### src/rtl/trig_rx_decode.sv
`default_nettype none
// ============================================================================
//  Module   : trig_rx_decode
//  Purpose  : Receiver for the scatter-coincidence trigger lines. The block
//             synchronises the asynchronous lines and detects rising edges.
//             It groups edges that fall inside a coincidence window into one
//             event mask and presents that mask on a valid/ready handshake.
//             A dead time follows every accepted event. Saturating per-line
//             counters and a lost-event counter are kept for slow-control
//             readback.
//  Revision : 1.0 - initial release
// ----------------------------------------------------------------------------
//  Ports
//    clk        in   1       block clock
//    rst_n      in   1       asynchronous active-low reset
//    trig_in    in   NLINES  asynchronous trigger lines
//    evt_valid  out  1       event mask / timestamp valid
//    evt_ready  in   1       consumer accepts the event when valid & ready
//    evt_mask   out  NLINES  lines that fired inside the window (0 when idle)
//    evt_ts     out  TS_W    timestamp of the first edge (0 when idle)
//    busy       out  1       high while collecting, presenting or in dead time
//    cnt_clr    in   1       synchronous clear of all counters
//    cnt_sel    in   4       0..NLINES-1 line counter, NLINES lost, else 0
//    cnt_val    out  CNT_W   selected counter, registered
//  Build option
//    TRX_TIMESTAMP_EN : when defined, the free-running timestamp counter is
//                       built and evt_ts carries the first-edge time. When it
//                       is undefined, evt_ts is tied to 0.
// ============================================================================
module trig_rx_decode #(
    parameter int NLINES  = 9,
    parameter int WIN     = 4,
    parameter int HOLDOFF = 8,
    parameter int CNT_W   = 16,
    parameter int TS_W    = 16
) (
    input  logic              clk,
    input  logic              rst_n,
    input  logic [NLINES-1:0] trig_in,
    output logic              evt_valid,
    input  logic              evt_ready,
    output logic [NLINES-1:0] evt_mask,
    output logic [TS_W-1:0]   evt_ts,
    output logic              busy,
    input  logic              cnt_clr,
    input  logic [3:0]        cnt_sel,
    output logic [CNT_W-1:0]  cnt_val
);

    localparam int              WCNT_W   = $clog2(WIN + 1);
    localparam int              HCNT_W   = $clog2(HOLDOFF + 2);
    localparam logic [CNT_W-1:0] CNT_MAX = {CNT_W{1'b1}};

    typedef enum logic [1:0] {
        S_IDLE    = 2'd0,
        S_COLLECT = 2'd1,
        S_PRESENT = 2'd2,
        S_HOLD    = 2'd3
    } state_t;

    // ------------------------------------------------------------------
    // Synchroniser: two metastability flops plus one delay flop for edges
    // ------------------------------------------------------------------
    logic [NLINES-1:0] sync1_q, sync2_q, sync3_q;
    logic [NLINES-1:0] w_rise;
    logic              w_any_rise;

    always_ff @(posedge clk or negedge rst_n) begin
        if (!rst_n) begin
            sync1_q <= '0;
            sync2_q <= '0;
            sync3_q <= '0;
        end else begin
            sync1_q <= trig_in;
            sync2_q <= sync1_q;
            sync3_q <= sync2_q;
        end
    end

    assign w_rise     = sync2_q & ~sync3_q;
    assign w_any_rise = |w_rise;

    // ------------------------------------------------------------------
    // Event FSM
    // ------------------------------------------------------------------
    state_t              state_q, state_d;
    logic [NLINES-1:0]   mask_q, mask_d;
    logic [WCNT_W-1:0]   wcnt_q, wcnt_d;
    logic [HCNT_W-1:0]   hcnt_q, hcnt_d;
    logic                w_handshake;
    logic                w_lost;

    always_ff @(posedge clk or negedge rst_n) begin
        if (!rst_n) begin
            state_q <= S_IDLE;
            mask_q  <= '0;
            wcnt_q  <= '0;
            hcnt_q  <= '0;
        end else begin
            state_q <= state_d;
            mask_q  <= mask_d;
            wcnt_q  <= wcnt_d;
            hcnt_q  <= hcnt_d;
        end
    end

    always_comb begin
        state_d = state_q;
        mask_d  = mask_q;
        wcnt_d  = wcnt_q;
        hcnt_d  = hcnt_q;
        case (state_q)
            S_IDLE: begin
                if (w_any_rise) begin
                    mask_d  = w_rise;
                    wcnt_d  = WCNT_W'(WIN - 1);
                    // A one-cycle window has nothing left to collect.
                    state_d = (WIN == 1) ? S_PRESENT : S_COLLECT;
                end
            end
            S_COLLECT: begin
                mask_d = mask_q | w_rise;
                wcnt_d = wcnt_q - WCNT_W'(1);
                if (wcnt_q == WCNT_W'(1)) begin
                    state_d = S_PRESENT;
                end
            end
            S_PRESENT: begin
                if (evt_ready) begin
                    if (HOLDOFF == 0) begin
                        state_d = S_IDLE;
                    end else begin
                        state_d = S_HOLD;
                        hcnt_d  = HCNT_W'(HOLDOFF);
                    end
                end
            end
            S_HOLD: begin
                hcnt_d = hcnt_q - HCNT_W'(1);
                if (hcnt_q == HCNT_W'(1)) begin
                    state_d = S_IDLE;
                end
            end
            default: state_d = S_IDLE;
        endcase
    end

    assign evt_valid   = (state_q == S_PRESENT);
    assign busy        = (state_q != S_IDLE);
    assign evt_mask    = evt_valid ? mask_q : '0;
    assign w_handshake = evt_valid & evt_ready;
    // Edges arriving while an event is pending or during dead time are lost.
    assign w_lost      = ((state_q == S_PRESENT) || (state_q == S_HOLD)) & w_any_rise;

    // ------------------------------------------------------------------
    // Timestamp
    // ------------------------------------------------------------------
`ifdef TRX_TIMESTAMP_EN
    logic [TS_W-1:0] ts_cnt_q;
    logic [TS_W-1:0] ts_evt_q;

    always_ff @(posedge clk or negedge rst_n) begin
        if (!rst_n) begin
            ts_cnt_q <= '0;
            ts_evt_q <= '0;
        end else begin
            ts_cnt_q <= ts_cnt_q + TS_W'(1);
            if ((state_q == S_IDLE) && w_any_rise) begin
                ts_evt_q <= ts_cnt_q;
            end
        end
    end

    assign evt_ts = evt_valid ? ts_evt_q : '0;
`else
    assign evt_ts = '0;
`endif

    // ------------------------------------------------------------------
    // Saturating counters: index NLINES is the lost-event counter
    // ------------------------------------------------------------------
    logic [CNT_W-1:0] cnt_q [NLINES+1];
    logic [CNT_W-1:0] w_sel_val;
    logic [CNT_W-1:0] cnt_val_q;

    always_ff @(posedge clk or negedge rst_n) begin
        if (!rst_n) begin
            for (int i = 0; i <= NLINES; i++) begin
                cnt_q[i] <= '0;
            end
        end else if (cnt_clr) begin
            // Clear takes priority over any increment in the same cycle.
            for (int i = 0; i <= NLINES; i++) begin
                cnt_q[i] <= '0;
            end
        end else begin
            for (int i = 0; i < NLINES; i++) begin
                if (w_handshake && mask_q[i] && (cnt_q[i] != CNT_MAX)) begin
                    cnt_q[i] <= cnt_q[i] + CNT_W'(1);
                end
            end
            if (w_lost && (cnt_q[NLINES] != CNT_MAX)) begin
                cnt_q[NLINES] <= cnt_q[NLINES] + CNT_W'(1);
            end
        end
    end

    always_comb begin
        w_sel_val = '0;
        for (int i = 0; i <= NLINES; i++) begin
            if (cnt_sel == 4'(i)) begin
                w_sel_val = cnt_q[i];
            end
        end
    end

    always_ff @(posedge clk or negedge rst_n) begin
        if (!rst_n) begin
            cnt_val_q <= '0;
        end else begin
            cnt_val_q <= w_sel_val;
        end
    end

    assign cnt_val = cnt_val_q;

endmodule
`default_nettype wire

### config.mk
export PLATFORM = asap7
export DESIGN_NAME = trig_rx_decode
export DESIGN_NICKNAME = d
export VERILOG_FILES = /design/src/rtl/trig_rx_decode.sv
export SDC_FILE = /design/constraint.sdc
export NUM_CORES = 1
export LEC_CHECK = 0
export ABC_AREA = 1
export ABC_CLOCK_PERIOD_IN_PS = 560
export BUFFER_PORTS_ARGS = -buffer_cell BUFx2_ASAP7_75t_R
export CORE_MARGIN = 2
export CORE_UTILIZATION = 40
export CORNER = BC
export DETAILED_ROUTE_END_ITERATION = 16
export SYNTH_ARGS = -nofsm -noshare
export SYNTH_HDL_FRONTEND = slang
export SYNTH_SLANG_ARGS = --single-unit
### constraint.sdc
# times in ps, capacitances in fF
create_clock -name clk -period 560 [get_ports clk]
set_input_delay 28 -clock clk [delete_from_list [all_inputs] [get_ports clk]]
set_output_delay 28 -clock clk [all_outputs]
set_load 10 [all_outputs]
## Yosys cells after proc, flatten, opt, wreduce, memory -nomap -nowiden

Cells that the tools add are included.

| storage, ports and cells | value |
|---|---|
| register bits | 221 |
| output and inout port bits | 43 |
| logic and storage cells | 135 |

| cells by class | value |
|---|---|
| add/sub/neg operators | 12 |
| eq/ne operators | 28 |
| mux-type cells | 33 |
| bitwise gates (word level) | 5 |
| reductions and logical operators | 39 |

Operators by type and width:

| kind | number |
|---|---|
| two-way mux 16 bit | 20 |
| adder 16 x 1 -> 16 bit (second input constant) | 10 |
| two-way mux 160 bit | 1 |
| inequality test 16 bit (second input constant) | 10 |
| nonzero test 2 bit | 13 |
| logical AND 1 bit | 19 |
| two-way mux 9 bit | 2 |
| case mux 9 bit (2 select lines) | 1 |
| == test 4 x 3 -> 1 bit (second input constant) | 4 |
| bitwise AND 9 bit | 1 |
| NOT 9 bit | 1 |
| bitwise OR 9 bit | 1 |
| OR reduction 9 bit | 1 |
| == test 4 x 1 -> 1 bit (second input constant) | 2 |
| == test 4 x 2 -> 1 bit (second input constant) | 2 |
| == test 4 bit (second input constant) | 2 |
| two-way mux 2 bit | 4 |
| case mux 2 bit (4 select lines) | 1 |
| case mux 4 bit (2 select lines) | 1 |
| inequality test 2 bit (second input constant) | 3 |
| case mux 3 bit (2 select lines) | 1 |
| == test 2 bit (second input constant) | 2 |
| logical NOT 4 bit | 1 |
| two-way mux 4 bit | 1 |
| other kinds (11) | 13 |

## Longest topological paths before layout

Gate-level depths: netlist of the first run.

| depth | value |
|---|---|
| depth after elaboration | 11 |
| depth in mapped cells | 13 |
| depth with buffers taken out | 11 |

## Least setup slack after synthesis of the first run

OpenSTA, ideal clock, no wires.

| path | value |
|---|---|
| path type | flip-flop to flip-flop |
| start | register cnt_q[48] (netlist bit) |
| end | register cnt_q[52] (netlist bit) |
| setup time | 15.5 ps |
| arrival time | 224.3 ps |
| required time | 544.5 ps |
| setup slack | 320.3 ps |
| stages on the path, launching flop included | 13 |
| buffers on the path | 1 |
| clock period less this slack | 239.7 ps |
| cell sequence | DFFASRHQNx1 -> NOR2x2 -> AND2x4 -> NAND2x2 -> NOR2x2 -> NAND2x2 -> NOR2x2 -> NAND2x2 -> NOR2x2 -> AOI21x1 -> BUFx12f -> NAND2x1 -> OAI21x1 |

| between the ends | value |
|---|---|
| word-level cells in the longest chain between the ends | 3 |

RTL lines:

| what | RTL line | RTL |
|---|---|---|
| from (decl) | 182 | `logic [CNT_W-1:0] cnt_q [NLINES+1];` |
| from (signal, indexed assignment) | 199 | `cnt_q[i] <= cnt_q[i] + CNT_W'(1);` |
| from (signal, indexed assignment) | 203 | `cnt_q[NLINES] <= cnt_q[NLINES] + CNT_W'(1);` |
| adder 16 x 1 -> 16 bit or inequality test 16 bit (tied branches) | 199, 198 |  |
| two-way mux 16 bit or logical AND 1 bit (tied branches) | 198 | `if (w_handshake && mask_q[i] && (cnt_q[i] != CNT_MAX)) begin` |
| two-way mux 160 bit or nonzero test 2 bit (tied branches) | -- |  |

Several ways; a longest one is shown, not always the timed one. The select of a mux whose other input is x is not followed.
A chain may end at the register's enable or synchronous reset.

## Final worst setup path of the first run

| path | value |
|---|---|
| start | register state_q[0] |
| end | register cnt_q[37] (netlist bit) |

| between the ends | value |
|---|---|
| word-level cells in the longest chain between the ends | 5 |

RTL lines:

| what | RTL line | RTL |
|---|---|---|
| from (decl) | 86 | `state_t state_q, state_d;` |
| from (signal assigned) | 100 | `state_q <= state_d;` |
| == test 2 bit | 148 | `assign evt_valid = (state_q == S_PRESENT);` |
| bitwise AND 1 bit | 151 | `assign w_handshake = evt_valid & evt_ready;` |
| logical AND 1 bit (2 in series) | 198 |  |
| nonzero test 2 bit (no source line) | -- |  |

No other way between the ends.

==> results of run 1 <==
==> registers in the layout, indices dropped and copies added (netlist names) <==
register / cells
mask_q: 9
sync3_q: 9
sync2_q: 9
cnt_q: 160
sync1_q: 9
state_q: 2
wcnt_q: 3
cnt_val: 16
hcnt_q: 4
==> layout make-up <==
cell class	instances	area, um2	area share, %
multi-input cells	1015	111	47.2
repair buffers	96	8.15	3.47
clock buffers	18	4.80	2.04
clock inverters	6	0.510	0.217
inverters	261	11.6	4.93
flip-flops and latches	221	83.8	35.6
well taps	168	4.90	2.08
tie cells	237	10.4	4.41
==> logic make-up (layout without fill, tap and decap cells) <==
group	after synthesis	after routing	synth area share, %
buf+inv	339	381	8.61
xor+xnor	66	66	4.97
other cells	2	237	0.0410
compound gates	333	333	18.2
simple gates	616	616	28.9
flops	221	221	39.3
==> synthesized netlist by cell type (19+ instances only) <==
master	count
BUFx2	59
DFFASRHQNx1	221
OAI21x1	119
AO21x1	42
NAND3x1	48
NOR2x1	103
AO32x1	19
XOR2x2	62
AND2x2	59
AOI21x1	100
NAND2x2	20
NOR2x2	19
AND3x1	82
OA21x2	22
NAND2x1	231
INVx1	256
==> worst max-delay path, delay by kind of cell (launching register included) <==
kind / cells / cell delay (ps)
AND/OR/NAND/NOR: 3 / 98
flip-flops: 1 / 76
AO/OA/AOI/OAI: 2 / 66
buffers and inverters: 3 / 60
==> worst paths after layout <==
check,startpoint,to
max,state_q[0]$_DFFE_PN0P_,cnt_q[37]$_DFFE_PN0P_
min,trig_in[0],sync1_q[0]$_DFF_PN0_
max reg2reg,state_q[0]$_DFFE_PN0P_,cnt_q[37]$_DFFE_PN0P_
min reg2reg,sync2_q[4]$_DFF_PN0_,sync3_q[4]$_DFF_PN0_
max in group asynchronous,rst_n,state_q[0]$_DFFE_PN0P_
min in group asynchronous,rst_n,cnt_q[106]$_DFFE_PN0P_
==> power breakdown <==
| part | internal (uW) | switching, uW | total (uW) |
|---|---|---|---|
| Combinational | 139 | 318 | 457 |
| Sequential | 429 | 55.0 | 484 |
| Clock | 244 | 222 | 466 |
| Total | 812 | 596 | 1410 |
==> layer usage <==
layer | vias up | global-route usage, % | wire (um) | part of all wire, %
M2 | 8010 | 17.3 | 1730 | 38
M4 | 73 | 1.33 | 368 | 8.2
M5 | 0 | 1.10 | 103 | 2.3
M6 | 0 | 0 | 0 | 0
M3 | 654 | 15.4 | 2310 | 51
M7 | - | 0 | 0 | 0
M1 | 5327 | - | - | -
==> per-stage QoR <==
step / utilization [%] / hold WS (ps) / setup slack, ps
floorplan: - / 11.1 / 320
global placement: 43.2 / 29.1 / 256
detailed placement: 43.3 / 29.2 / 252
CTS: 44.9 / 1.68 / 248
global route: 45.0 / 5.19 / 234
finish: 45.0 / 7.03 / 244
==> layout by cell type (no fill, tap or decap), types with 22 or more instances in the layout <==
cell and count:
DFFASRHQNx1 221, NAND3x1 48, NOR2x1 103, AND3x1 82
AO21x1 42, XOR2x2 62, AND2x2 59, TIEHIx1 221
OAI21x1 119, AOI21x1 100, INVx1 255, BUFx2 85
NAND2x1 231, OA21x2 22
==> flow_summary.html, run 1 <==
<table>
<tr><th>Metric</th><th>Value</th></tr>
<tr><th colspan="2">STA</th></tr>
<tr><td>Shortest period the worst path allows</td><td>316 ps</td></tr>
<tr><td>Fmax</td><td>3.17 GHz</td></tr>
<tr><td>Setup Total Neg Slack</td><td>0 ps</td></tr>
<tr><td>Share of the clock period used by the worst path</td><td>56.4%</td></tr>
<tr><td>Unrepaired setup endpoints after global routing</td><td>false</td></tr>
<tr><td>Worst clock skew</td><td>6.65 ps</td></tr>
<tr><td>Pins Over Slew Limit</td><td>0</td></tr>
<tr><td>Setup violation total in the final timing report</td><td>0</td></tr>
<tr><td>Measured slew at the worst slew-check pin</td><td>186 ps</td></tr>
<tr><td>Worst slew margin relative to its limit</td><td>41.9%</td></tr>
<tr><td>Hold violation count in the final report</td><td>0</td></tr>
<tr><th colspan="2">Clock tree</th></tr>
<tr><td>Post-cts repair resize count</td><td>0</td></tr>
<tr><td>Number of buffers added by the clock tree synthesis step</td><td>14</td></tr>
<tr><td>Clock Tree Buf Depth</td><td>3</td></tr>
<tr><td>CTS tree</td><td>done</td></tr>
<tr><td>Sinks on the clock net</td><td>221</td></tr>
<tr><td>Postcts setup bufs</td><td>0</td></tr>
<tr><td>Clock slew at reported path FFs</td><td>17 ps</td></tr>
<tr><td>Latest clock arrival within the worst-skew pair</td><td>66 ps</td></tr>
<tr><td>H-tree depth</td><td>1</td></tr>
<tr><td>Clock root cell</td><td>BUFx8</td></tr>
<tr><td>Hold-fix buffers, CTS</td><td>42</td></tr>
<tr><th colspan="2">Outcome</th></tr>
<tr><td>Result of the run</td><td>finished, final reports clean</td></tr>
<tr><th colspan="2">Worst hold path</th></tr>
<tr><td>Class of the worst hold path</td><td>input pin to register</td></tr>
<tr><td>Worst Hold Depth</td><td>5</td></tr>
<tr><th colspan="2">Drt</th></tr>
<tr><td>Routed via count divided by cell count</td><td>6.96</td></tr>
<tr><td>Remaining design rule violation count</td><td>0</td></tr>
<tr><td>Number of nets with antenna violations after routing</td><td>0</td></tr>
<tr><td>Router iterations before antenna repair</td><td>4</td></tr>
<tr><td>Detailed-route via count</td><td>14.1k</td></tr>
<tr><td>DRC violation total after the first TritonRoute iteration</td><td>430</td></tr>
<tr><td>Detailed-route wire length per cell</td><td>2.23 um</td></tr>
<tr><td>Final WL</td><td>4.50 mm</td></tr>
<tr><th colspan="2">Setup path</th></tr>
<tr><td>Peak fanout along the critical path</td><td>15</td></tr>
<tr><td>Cell seen most often among critical-path stages</td><td>INVx1</td></tr>
<tr><td>Type of destination of the critical path</td><td>register</td></tr>
<tr><td>Worst EP required</td><td>616 ps</td></tr>
<tr><td>Cells along the critical path</td><td>INVx1, NOR2x1, AND3x1, INVx1, AOI21x1, INVx2, NAND2x1, OAI21x1</td></tr>
<tr><td>Startpoint Class</td><td>register</td></tr>
<tr><td>Start-to-end type of the worst setup path</td><td>register to register</td></tr>
<tr><td>Internal reg-to-reg setup slack</td><td>244 ps</td></tr>
<tr><td>Largest stage delay on the critical path</td><td>76 ps</td></tr>
<tr><td>Data arrival time of the worst path</td><td>372 ps</td></tr>
<tr><td>Number of cells traversed by the worst register-to-register path</td><td>8</td></tr>
<tr><td>Critical-path top delay cell</td><td>DFFASRHQNx1</td></tr>
<tr><th colspan="2">Cells and area</th></tr>
<tr><td>Fillers</td><td>2,688</td></tr>
<tr><td>Layout area overhead</td><td>10.3%</td></tr>
<tr><td>Net count, final</td><td>1,863</td></tr>
<tr><td>Final Instance Area</td><td>235 um2</td></tr>
<tr><td>Layout Cells excl Fill</td><td>2,022</td></tr>
<tr><td>Proportion of layout cells with a drive suffix above 1</td><td>17.7%</td></tr>
<tr><td>Antenna diode count</td><td>0</td></tr>
<tr><th colspan="2">Yosys</th></tr>
<tr><td>Async set or reset register ratio after synthesis</td><td>100%</td></tr>
<tr><td>Flop and latch count out of synthesis</td><td>221</td></tr>
<tr><td>Synth warnings</td><td>1</td></tr>
<tr><td>Synthesized instance count</td><td>1,577</td></tr>
<tr><td>Count of different cell masters after synthesis</td><td>44</td></tr>
<tr><td>Top cells by area in the synthesized netlist</td><td>DFFASRHQNx1 39%, NAND2x1 9.5%, OAI21x1 6.5%, AOI21x1 5.5%, INVx1 5.3%</td></tr>
<tr><td>Most used flip-flop cell after synthesis</td><td>DFFASRHQNx1</td></tr>
<tr><td>Netlist area before placement</td><td>213 um2</td></tr>
<tr><td>Sequential element share of the synthesized area</td><td>39.3%</td></tr>
<tr><td>Synth top area share</td><td>39.3%</td></tr>
<tr><td>Post-synthesis area per instance</td><td>0.135 um2</td></tr>
<tr><td>Post-synthesis cell type with the largest combined area</td><td>DFFASRHQNx1</td></tr>
<tr><th colspan="2">Placed design</th></tr>
<tr><td>Port Buffer Count</td><td>43</td></tr>
<tr><td>Placed wire-length estimate after detailed placement</td><td>3.38 mm</td></tr>
<tr><td>Dpl cells</td><td>1,952</td></tr>
<tr><td>Post-detailed-placement cell area</td><td>226 um2</td></tr>
<tr><td>Placer congestion estimate</td><td>0.579</td></tr>
<tr><th colspan="2">Floorplanning</th></tr>
<tr><td>Site Rows</td><td>84</td></tr>
<tr><td>Initial Utilization</td><td>40.9%</td></tr>
<tr><td>Die area</td><td>733 um2</td></tr>
<tr><td>Height of the chip</td><td>27.1 um</td></tr>
<tr><td>I/O Pins</td><td>60</td></tr>
<tr><td>Die span in x</td><td>27.1 um</td></tr>
<tr><td>Core box area</td><td>522 um2</td></tr>
<tr><th colspan="2">Job</th></tr>
<tr><td>Reported max-cap violation count</td><td>0</td></tr>
<tr><th colspan="2">Global route</th></tr>
<tr><td>Total routing resource utilization after global routing</td><td>7.29%</td></tr>
<tr><td>Maximum number of pins on one net before global-route repair</td><td>114</td></tr>
<tr><td>Final global-route overflow total</td><td>0</td></tr>
<tr><td>Vias in the first global route</td><td>12.6k</td></tr>
<tr><td>Global-route wire length before repair</td><td>6.95 mm</td></tr>
<tr><th colspan="2">Power and ir drop</th></tr>
<tr><td>Peak supply drop</td><td>2.75 mV</td></tr>
<tr><td>Power density over cell area</td><td>5990 nW/um2</td></tr>
<tr><td>Leakage power summed over all cells</td><td>0.115 uW</td></tr>
<tr><td>Total design power</td><td>1410 uW</td></tr>
</table>
No activity file was read; power rests on OpenSTA's default activity.
==> run 2, diff against run 1 <==
- ABC_CLOCK_PERIOD_IN_PS: 560 -> 300
- clock period: 560 -> 300 ps (I/O delays scaled with it)
==> run 2 against run 1 <==
  * Via count up 1.8%
  * Sequential power grew 85%
  * Register-to-register slack worse by 210 ps
  * Critical endpoint is now cnt_q[59]$_DFFE_PN0P_
==> flow_summary.html, run 2 (synthesis gave the netlist of run 1 again) <==
<table>
<tr><th>Metric</th><th>Value</th></tr>
<tr><th colspan="2">Outcome</th></tr>
<tr><td>Result of the run</td><td>finished, final reports clean</td></tr>
<tr><th colspan="2">Clock tree</th></tr>
<tr><td>Postcts setup bufs</td><td>0 (unchanged)</td></tr>
<tr><td>Hold-fix buffers, CTS</td><td>54 (+29%)</td></tr>
<tr><td>Latest clock arrival within the worst-skew pair</td><td>65 ps (about the same)</td></tr>
<tr><td>Sinks on the clock net</td><td>221 (unchanged)</td></tr>
<tr><td>H-tree depth</td><td>1 (unchanged)</td></tr>
<tr><td>Clock root cell</td><td>BUFx8</td></tr>
<tr><td>Clock Tree Buf Depth</td><td>3 (unchanged)</td></tr>
<tr><td>CTS tree</td><td>done</td></tr>
<tr><td>Number of buffers added by the clock tree synthesis step</td><td>14 (unchanged)</td></tr>
<tr><td>Clock slew at reported path FFs</td><td>13 ps (-4 ps)</td></tr>
<tr><td>Post-cts repair resize count</td><td>0 (unchanged)</td></tr>
<tr><th colspan="2">Floorplanning</th></tr>
<tr><td>Height of the chip</td><td>27.1 um (unchanged)</td></tr>
<tr><td>I/O Pins</td><td>60 (unchanged)</td></tr>
<tr><td>Die area</td><td>733 um2 (unchanged)</td></tr>
<tr><td>Initial Utilization</td><td>40.9% (unchanged)</td></tr>
<tr><td>Die span in x</td><td>27.1 um (unchanged)</td></tr>
<tr><td>Site Rows</td><td>84 (unchanged)</td></tr>
<tr><td>Core box area</td><td>522 um2 (unchanged)</td></tr>
<tr><th colspan="2">Cells and area</th></tr>
<tr><td>Layout area overhead</td><td>11.4%</td></tr>
<tr><td>Antenna diode count</td><td>0 (unchanged)</td></tr>
<tr><td>Top library cells by usage in the layout, fill and taps aside</td><td>255 x INVx1, 231 x NAND2x1, 221 x DFFASRHQNx1, 221 x TIEHIx1, 119 x OAI21x1</td></tr>
<tr><td>Net count, final</td><td>1,894 (+1.7%)</td></tr>
<tr><td>Proportion of layout cells with a drive suffix above 1</td><td>19.0% (+1.3 points)</td></tr>
<tr><td>Register ranked first by flip-flop count</td><td>cnt_q</td></tr>
<tr><td>Fillers</td><td>2,645 (-1.6%)</td></tr>
<tr><td>Area taken by multi-input logic gates</td><td>111 um2 (unchanged)</td></tr>
<tr><td>Commonest non-fill, non-tap cell in the layout</td><td>INVx1</td></tr>
<tr><td>Number of flip-flops under the largest register name</td><td>160 (unchanged)</td></tr>
<tr><td>Flip-flop and latch area</td><td>83.8 um2 (unchanged)</td></tr>
<tr><th colspan="2">Setup path</th></tr>
<tr><td>Cells along the critical path</td><td>NOR2x2, AND2x4, NAND2x2, NOR2x2, NAND2x2, NOR2x2, NAND2x2, NOR2x2, AOI21x1, BUFx3, NAND2x2, AOI21x1</td></tr>
<tr><td>Startpoint Class</td><td>register</td></tr>
<tr><td>Type of destination of the critical path</td><td>register</td></tr>
<tr><td>Peak fanout along the critical path</td><td>8 (-7)</td></tr>
<tr><td>Data arrival time of the worst path</td><td>314 ps (-59 ps)</td></tr>
<tr><td>Delay-heaviest family, CP</td><td>simple AND/OR/NAND/NOR gates</td></tr>
<tr><td>Critical-path top delay cell</td><td>DFFASRHQNx1</td></tr>
<tr><td>Largest stage delay on the critical path</td><td>53 ps (-23 ps)</td></tr>
<tr><td>Count of buffering cells on the critical path with inverters included</td><td>1 (-2)</td></tr>
<tr><td>Worst EP required</td><td>348 ps (-268 ps)</td></tr>
<tr><td>Start-to-end type of the worst setup path</td><td>register to register</td></tr>
<tr><th colspan="2">Drt</th></tr>
<tr><td>Router iterations before antenna repair</td><td>3 (-1)</td></tr>
<tr><td>Routed wire length on M3</td><td>2.39 mm (+3.4%)</td></tr>
<tr><td>Routed via count divided by cell count</td><td>6.98 (+0.33%)</td></tr>
<tr><td>Detailed-route via count</td><td>14.3k (+1.8%)</td></tr>
<tr><td>Remaining design rule violation count</td><td>0 (unchanged)</td></tr>
<tr><td>Number of nets with antenna violations after routing</td><td>0 (unchanged)</td></tr>
<tr><td>Final WL</td><td>4.58 mm (+1.6%)</td></tr>
<tr><td>Detailed-route wire length per cell</td><td>2.23 um (+0.11%)</td></tr>
<tr><td>DRC violation total after the first TritonRoute iteration</td><td>252 (-41%)</td></tr>
<tr><td>Routed length on M2</td><td>1.77 mm (+2.7%)</td></tr>
<tr><td>M4 layer wire length in the routed design</td><td>322 um (-13%)</td></tr>
<tr><th colspan="2">Global route</th></tr>
<tr><td>Global-route wire length before repair</td><td>7.08 mm (+2.0%)</td></tr>
<tr><td>Vias in the first global route</td><td>13.0k (+3.4%)</td></tr>
<tr><td>Total routing resource utilization after global routing</td><td>7.45% (+0.15 points)</td></tr>
<tr><td>Global routing M3 resource utilization</td><td>16.3% (+0.88 points)</td></tr>
<tr><td>M2 capacity usage during global routing</td><td>17.2% (-0.15 points)</td></tr>
<tr><td>Grt M4 use</td><td>1.25% (-0.079 points)</td></tr>
<tr><td>Maximum number of pins on one net before global-route repair</td><td>92 (-19%)</td></tr>
<tr><td>Global routing's busiest layer</td><td>M2</td></tr>
<tr><td>Final global-route overflow total</td><td>0 (unchanged)</td></tr>
<tr><th colspan="2">Power and ir drop</th></tr>
<tr><td>Power density over cell area</td><td>11,400 nW/um2 (+90%)</td></tr>
<tr><td>Leakage power summed over all cells</td><td>0.118 uW (+2.1%)</td></tr>
<tr><td>Peak supply drop</td><td>5.10 mV (+86%)</td></tr>
<tr><th colspan="2">STA</th></tr>
<tr><td>Setup Total Neg Slack</td><td>0 ps (unchanged)</td></tr>
<tr><td>Unrepaired setup endpoints after global routing</td><td>false</td></tr>
<tr><td>Measured slew at the worst slew-check pin</td><td>296 ps (+110 ps)</td></tr>
<tr><td>Pins Over Slew Limit</td><td>0 (unchanged)</td></tr>
<tr><td>Fmax</td><td>3.77 GHz (+19%)</td></tr>
<tr><td>Worst slack on hold paths</td><td>8.31 ps (+1.28 ps)</td></tr>
<tr><td>Worst slew margin relative to its limit</td><td>7.56% (-34 points)</td></tr>
<tr><td>Worst clock skew</td><td>6.41 ps (-0.245 ps)</td></tr>
<tr><td>Setup violation total in the final timing report</td><td>0 (unchanged)</td></tr>
<tr><td>Shortest period the worst path allows</td><td>266 ps (-50.4 ps)</td></tr>
<tr><td>Share of the clock period used by the worst path</td><td>88.5% (+32 points)</td></tr>
<tr><td>Hold violation count in the final report</td><td>0 (unchanged)</td></tr>
<tr><th colspan="2">Placed design</th></tr>
<tr><td>Port Buffer Count</td><td>43 (unchanged)</td></tr>
<tr><td>Placed wire-length estimate after detailed placement</td><td>3.45 mm (+2.2%)</td></tr>
<tr><td>Placer congestion estimate</td><td>0.579 (about the same)</td></tr>
<tr><th colspan="2">Job</th></tr>
<tr><td>Reported max-cap violation count</td><td>0 (unchanged)</td></tr>
<tr><th colspan="2">Worst hold path</th></tr>
<tr><td>Class of the worst hold path</td><td>input pin to register</td></tr>
</table>
==> run 2: metal layers <==
metal	up-vias	share of wire [%]
M7	-	0
M6	0	0
M5	0	2.1
M4	72	7.0
M3	633	52
M2	8227	39
M1	5388	-
==> run 2: cell type report <==
cell class,instances,area share (%)
multi-input combinational,1015,46.7
sequential,221,35.3
inverter,261,4.88
tie,237,4.37
timing repair buffer,127,4.32
clock buffer,23,2.38
tap,168,2.06
==> run 2: where the power goes <==
part           internal (uW)  switching (uW)
Clock                    518             403
Combinational            276             610
Sequential               803            91.5
==> run 2: stage by stage <==
step	cell area, um2	setup slack [ps]	cells	utilization (%)	total power, uW
after CTS	237	33.1	2052	45.5	2720
final	237	34.5	2052	45.5	2700
after floorplan	223	60.3	1812	-	1680
after global placement	228	40.2	1975	43.7	1780
after global routing	237	23.0	2052	45.5	2790
after detailed placement	228	36.6	1975	43.7	1790
==> run 2: worst paths after layout <==
kind,startpoint,end,slack (ps),cells after the start
max,cnt_q[48]$_DFFE_PN0P_,cnt_q[59]$_DFFE_PN0P_,34,12
min,cnt_clr,cnt_q[36]$_DFFE_PN0P_,8,5
max reg2reg,cnt_q[48]$_DFFE_PN0P_,cnt_q[59]$_DFFE_PN0P_,34,12
min reg2reg,sync1_q[7]$_DFF_PN0_,sync2_q[7]$_DFF_PN0_,29,1
max in group asynchronous,rst_n,cnt_q[19]$_DFFE_PN0P_,174,7
min in group asynchronous,rst_n,cnt_q[123]$_DFFE_PN0P_,9,6
==> run 2: worst reg2reg max path, stage by stage (launching register included) <==
cell	delay, ps
DFFASRHQNx1	53
NOR2x2	18
AND2x4	20
NAND2x2	13
NOR2x2	13
NAND2x2	15
NOR2x2	17
NAND2x2	13
NOR2x2	11
AOI21x1	32
BUFx3	30
NAND2x2	8
AOI21x1	9
==> run 3, diff against run 2 <==
- CTS_CLUSTER_SIZE: unset -> 16
- REMOVE_ABC_BUFFERS: unset -> 1
==> run 3 against run 2 <==
  * Combinational power barely moved
  * Core utilization barely moved
  * Maximum frequency barely moved
  * Final cell count barely moved
==> flow_summary.html, run 3 (synthesis gave the netlist of run 1 again) <==
<table>
<tr><th>Metric</th><th>Value</th></tr>
<tr><th colspan="2">Worst hold path</th></tr>
<tr><td>Class of the worst hold path</td><td>input pin to asynchronous set/reset pin</td></tr>
<tr><th colspan="2">Clock tree</th></tr>
<tr><td>Postcts setup bufs</td><td>0 (unchanged)</td></tr>
<tr><td>Sinks on the clock net</td><td>221 (unchanged)</td></tr>
<tr><td>Number of buffers added by the clock tree synthesis step</td><td>17 (+3)</td></tr>
<tr><td>CTS tree</td><td>done</td></tr>
<tr><td>Clock slew at reported path FFs</td><td>14 ps (about the same)</td></tr>
<tr><td>Clock root cell</td><td>BUFx8</td></tr>
<tr><td>Latest clock arrival within the worst-skew pair</td><td>66 ps (about the same)</td></tr>
<tr><td>Clock Tree Buf Depth</td><td>3 (unchanged)</td></tr>
<tr><td>H-tree depth</td><td>1 (unchanged)</td></tr>
<tr><th colspan="2">Drt</th></tr>
<tr><td>Router iterations before antenna repair</td><td>4 (+1)</td></tr>
<tr><td>Number of nets with antenna violations after routing</td><td>0 (unchanged)</td></tr>
<tr><td>DRC violation total after the first TritonRoute iteration</td><td>320 (+27%)</td></tr>
<tr><td>M4 layer wire length in the routed design</td><td>363 um (+13%)</td></tr>
<tr><td>Routed via count divided by cell count</td><td>6.93 (-0.63%)</td></tr>
<tr><td>Final WL</td><td>4.63 mm (+1.1%)</td></tr>
<tr><td>Detailed-route via count</td><td>14.2k (-0.73%)</td></tr>
<tr><td>Detailed-route wire length per cell</td><td>2.26 um (+1.2%)</td></tr>
<tr><td>Routed length on M2</td><td>1.82 mm (+2.8%)</td></tr>
<tr><td>Routed wire length on M3</td><td>2.34 mm (-1.8%)</td></tr>
<tr><td>Remaining design rule violation count</td><td>0 (unchanged)</td></tr>
<tr><th colspan="2">Setup path</th></tr>
<tr><td>Data arrival time of the worst path</td><td>314 ps (about the same)</td></tr>
<tr><td>Type of destination of the critical path</td><td>register</td></tr>
<tr><td>Launching point of the worst reg2reg path</td><td>cnt_q[64]$_DFFE_PN0P_</td></tr>
<tr><td>Largest stage delay on the critical path</td><td>59 ps (+7 ps)</td></tr>
<tr><td>Reg-to-Reg End</td><td>cnt_q[78]$_DFFE_PN0P_</td></tr>
<tr><td>Worst EP required</td><td>349 ps (about the same)</td></tr>
<tr><td>Startpoint Class</td><td>register</td></tr>
<tr><td>Number of cells traversed by the worst register-to-register path</td><td>10 (-2)</td></tr>
<tr><td>Internal reg-to-reg setup slack</td><td>35 ps (about the same)</td></tr>
<tr><td>Start-to-end type of the worst setup path</td><td>register to register</td></tr>
<tr><td>Critical-path top delay cell</td><td>DFFASRHQNx1</td></tr>
<tr><td>Peak fanout along the critical path</td><td>18 (+10)</td></tr>
<tr><td>Cells along the critical path</td><td>NOR2x2, NAND2x2, NOR2x2, NAND3x2, NOR2x2, NAND3x1, OAI21x1, NAND2x1, NAND2x1, NAND2x1</td></tr>
<tr><th colspan="2">Power and ir drop</th></tr>
<tr><td>Power density over cell area</td><td>11,300 nW/um2 (-0.75%)</td></tr>
<tr><td>Share of power burned in combinational logic</td><td>33.1% (+0.3 points)</td></tr>
<tr><td>Sequential fraction of design power</td><td>33.4% (+0.3 points)</td></tr>
<tr><td>Net switching component of the power</td><td>1110 uW (+0.77%)</td></tr>
<tr><td>Leakage power summed over all cells</td><td>0.118 uW (about the same)</td></tr>
<tr><td>Peak supply drop</td><td>4.38 mV (-14%)</td></tr>
<tr><td>Total internal power</td><td>1570 uW (-1.8%)</td></tr>
<tr><td>Fraction of power consumed by the clock network</td><td>33.5% (-0.6 points)</td></tr>
<tr><td>Share of total power consumed by net switching</td><td>41.5% (+0.62 points)</td></tr>
<tr><th colspan="2">STA</th></tr>
<tr><td>Shortest period the worst path allows</td><td>265 ps (-0.248 ps)</td></tr>
<tr><td>Setup violation total in the final timing report</td><td>0 (unchanged)</td></tr>
<tr><td>Smallest setup slack after layout</td><td>34.7 ps (+0.248 ps)</td></tr>
<tr><td>Share of the clock period used by the worst path</td><td>88.4% (about the same)</td></tr>
<tr><td>Pins Over Slew Limit</td><td>0 (unchanged)</td></tr>
<tr><td>Unrepaired setup endpoints after global routing</td><td>false</td></tr>
<tr><td>Fmax</td><td>3.77 GHz (about the same)</td></tr>
<tr><td>Measured slew at the worst slew-check pin</td><td>222 ps (-74.1 ps)</td></tr>
<tr><td>Hold violation count in the final report</td><td>0 (unchanged)</td></tr>
<tr><td>Worst clock skew</td><td>6.27 ps (-0.134 ps)</td></tr>
<tr><td>Worst slew margin relative to its limit</td><td>30.7% (+23 points)</td></tr>
<tr><th colspan="2">Floorplanning</th></tr>
<tr><td>Initial Utilization</td><td>40.9% (unchanged)</td></tr>
<tr><td>Die span in x</td><td>27.1 um (unchanged)</td></tr>
<tr><td>Die area</td><td>733 um2 (unchanged)</td></tr>
<tr><td>Site Rows</td><td>84 (unchanged)</td></tr>
<tr><td>I/O Pins</td><td>60 (unchanged)</td></tr>
<tr><td>Height of the chip</td><td>27.1 um (unchanged)</td></tr>
<tr><td>Core box area</td><td>522 um2 (unchanged)</td></tr>
<tr><th colspan="2">Cells and area</th></tr>
<tr><td>Register ranked first by flip-flop count</td><td>cnt_q</td></tr>
<tr><td>Top library cells by usage in the layout, fill and taps aside</td><td>255 x INVx1, 231 x NAND2x1, 221 x DFFASRHQNx1, 221 x TIEHIx1, 119 x OAI21x1</td></tr>
<tr><td>Number of flip-flops under the largest register name</td><td>160 (unchanged)</td></tr>
<tr><td>Layout area overhead</td><td>11.4% (about the same)</td></tr>
<tr><td>Commonest non-fill, non-tap cell in the layout</td><td>INVx1</td></tr>
<tr><td>Antenna diode count</td><td>0 (unchanged)</td></tr>
<tr><td>Final Instance Area</td><td>237 um2 (about the same)</td></tr>
<tr><td>Net count, final</td><td>1,897 (+0.16%)</td></tr>
<tr><td>Proportion of layout cells with a drive suffix above 1</td><td>18.9% (-0.086 points)</td></tr>
<tr><th colspan="2">Placed design</th></tr>
<tr><td>Placer congestion estimate</td><td>0.557 (-3.6%)</td></tr>
<tr><td>Post-detailed-placement cell area</td><td>228 um2 (+0.26%)</td></tr>
<tr><td>Worst slack at placement</td><td>38.7 ps (+2.18 ps)</td></tr>
<tr><td>Placed wire-length estimate after detailed placement</td><td>3.48 mm (+0.83%)</td></tr>
<tr><td>Port Buffer Count</td><td>43 (unchanged)</td></tr>
<tr><th colspan="2">Global route</th></tr>
<tr><td>Maximum number of pins on one net before global-route repair</td><td>58 (-37%)</td></tr>
<tr><td>Vias in the first global route</td><td>13.0k (-0.32%)</td></tr>
<tr><td>Final global-route overflow total</td><td>0 (unchanged)</td></tr>
<tr><td>Global-route wire length before repair</td><td>7.18 mm (+1.4%)</td></tr>
<tr><td>Total routing resource utilization after global routing</td><td>7.56% (+0.11 points)</td></tr>
<tr><th colspan="2">Job</th></tr>
<tr><td>Reported max-cap violation count</td><td>0 (unchanged)</td></tr>
<tr><th colspan="2">Outcome</th></tr>
<tr><td>Result of the run</td><td>finished, final reports clean</td></tr>
</table>
## run 3: power by group through the flow
stage | combinational [uW] | sequential [uW] | clock, uW
6_report | 888 | 896 | 898
3_5_place_dp | 877 | 911 | 0
3_3_place_gp | 871 | 910 | 0
4_1_cts | 892 | 896 | 912
2_1_floorplan | 715 | 911 | 0
5_1_grt | 931 | 902 | 945
## run 3: critical path, delay by kind of cell (launching register included)
kind	cells	cell delay, ps
flops	1	59
simple gates	9	143
compound gates	1	43
## run 3: final cells by class
type                            count  area (um2)
Tie cell                          237        10.4
Tap cell                          168        4.90
Inverter                          261        11.6
Timing Repair Buffer              127        10.6
Multi-Input combinational cell   1015         111
Clock buffer                       20        5.23
Fill cell                        2662         284
Clock inverter                      1       0.146
Sequential cell                   221        83.8
## run 3: worst max-delay path by stage
| stage | startpoint | endpoint | slack (ps) | cells after the start |
|---|---|---|---|---|
| 5_1_grt | cnt_q[64]$_DFFE_PN0P_ | cnt_q[78]$_DFFE_PN0P_ | 26 | 10 |
| 4_1_cts | cnt_q[64]$_DFFE_PN0P_ | cnt_q[78]$_DFFE_PN0P_ | 34 | 10 |
| 3_5_place_dp | cnt_q[64]$_DFFE_PN0P_ | cnt_q[64]$_DFFE_PN0P_ | 39 | 10 |
| 2_1_floorplan | cnt_clr | cnt_q[33]$_DFFE_PN0P_ | -202 | 3 |
| 3_3_place_gp | cnt_q[64]$_DFFE_PN0P_ | cnt_q[64]$_DFFE_PN0P_ | 40 | 10 |
| 6_report | cnt_q[64]$_DFFE_PN0P_ | cnt_q[78]$_DFFE_PN0P_ | 35 | 10 |
## run 3: routing by layer
metal	global-route usage, %	vias up	part of all wire [%]
M3	15.8	614	51
M1	-	5389	-
M4	1.52	69	7.8
M6	0	0	0.065
M5	1.08	2	2.1
M7	0	-	0
M2	18.1	8142	39
## run 3: what timing repair did
action | CTS | global route
resized for setup | 0 | 0
hold buffers | 50 | 0
endpoints found under the hold margin | 86 | 0
endpoints found under the setup margin | 0 | 0
## run 3: per-stage QoR
| step | hold WS [ps] | power, uW | util (%) | std cells | TNS [ps] |
|---|---|---|---|---|---|
| 3_3_place_gp | 16.1 | 1780 | 43.8 | 1979 | 0 |
| 6_report | 0.967 | 2680 | 45.5 | 2050 | 0 |
| 2_1_floorplan | -1.90 | 1630 | - | 1734 | -17694 |
| 3_5_place_dp | 16.2 | 1790 | 43.8 | 1979 | 0 |
| 4_1_cts | 0.766 | 2700 | 45.5 | 2050 | 0 |
| 5_1_grt | 2.52 | 2780 | 45.5 | 2050 | 0 |
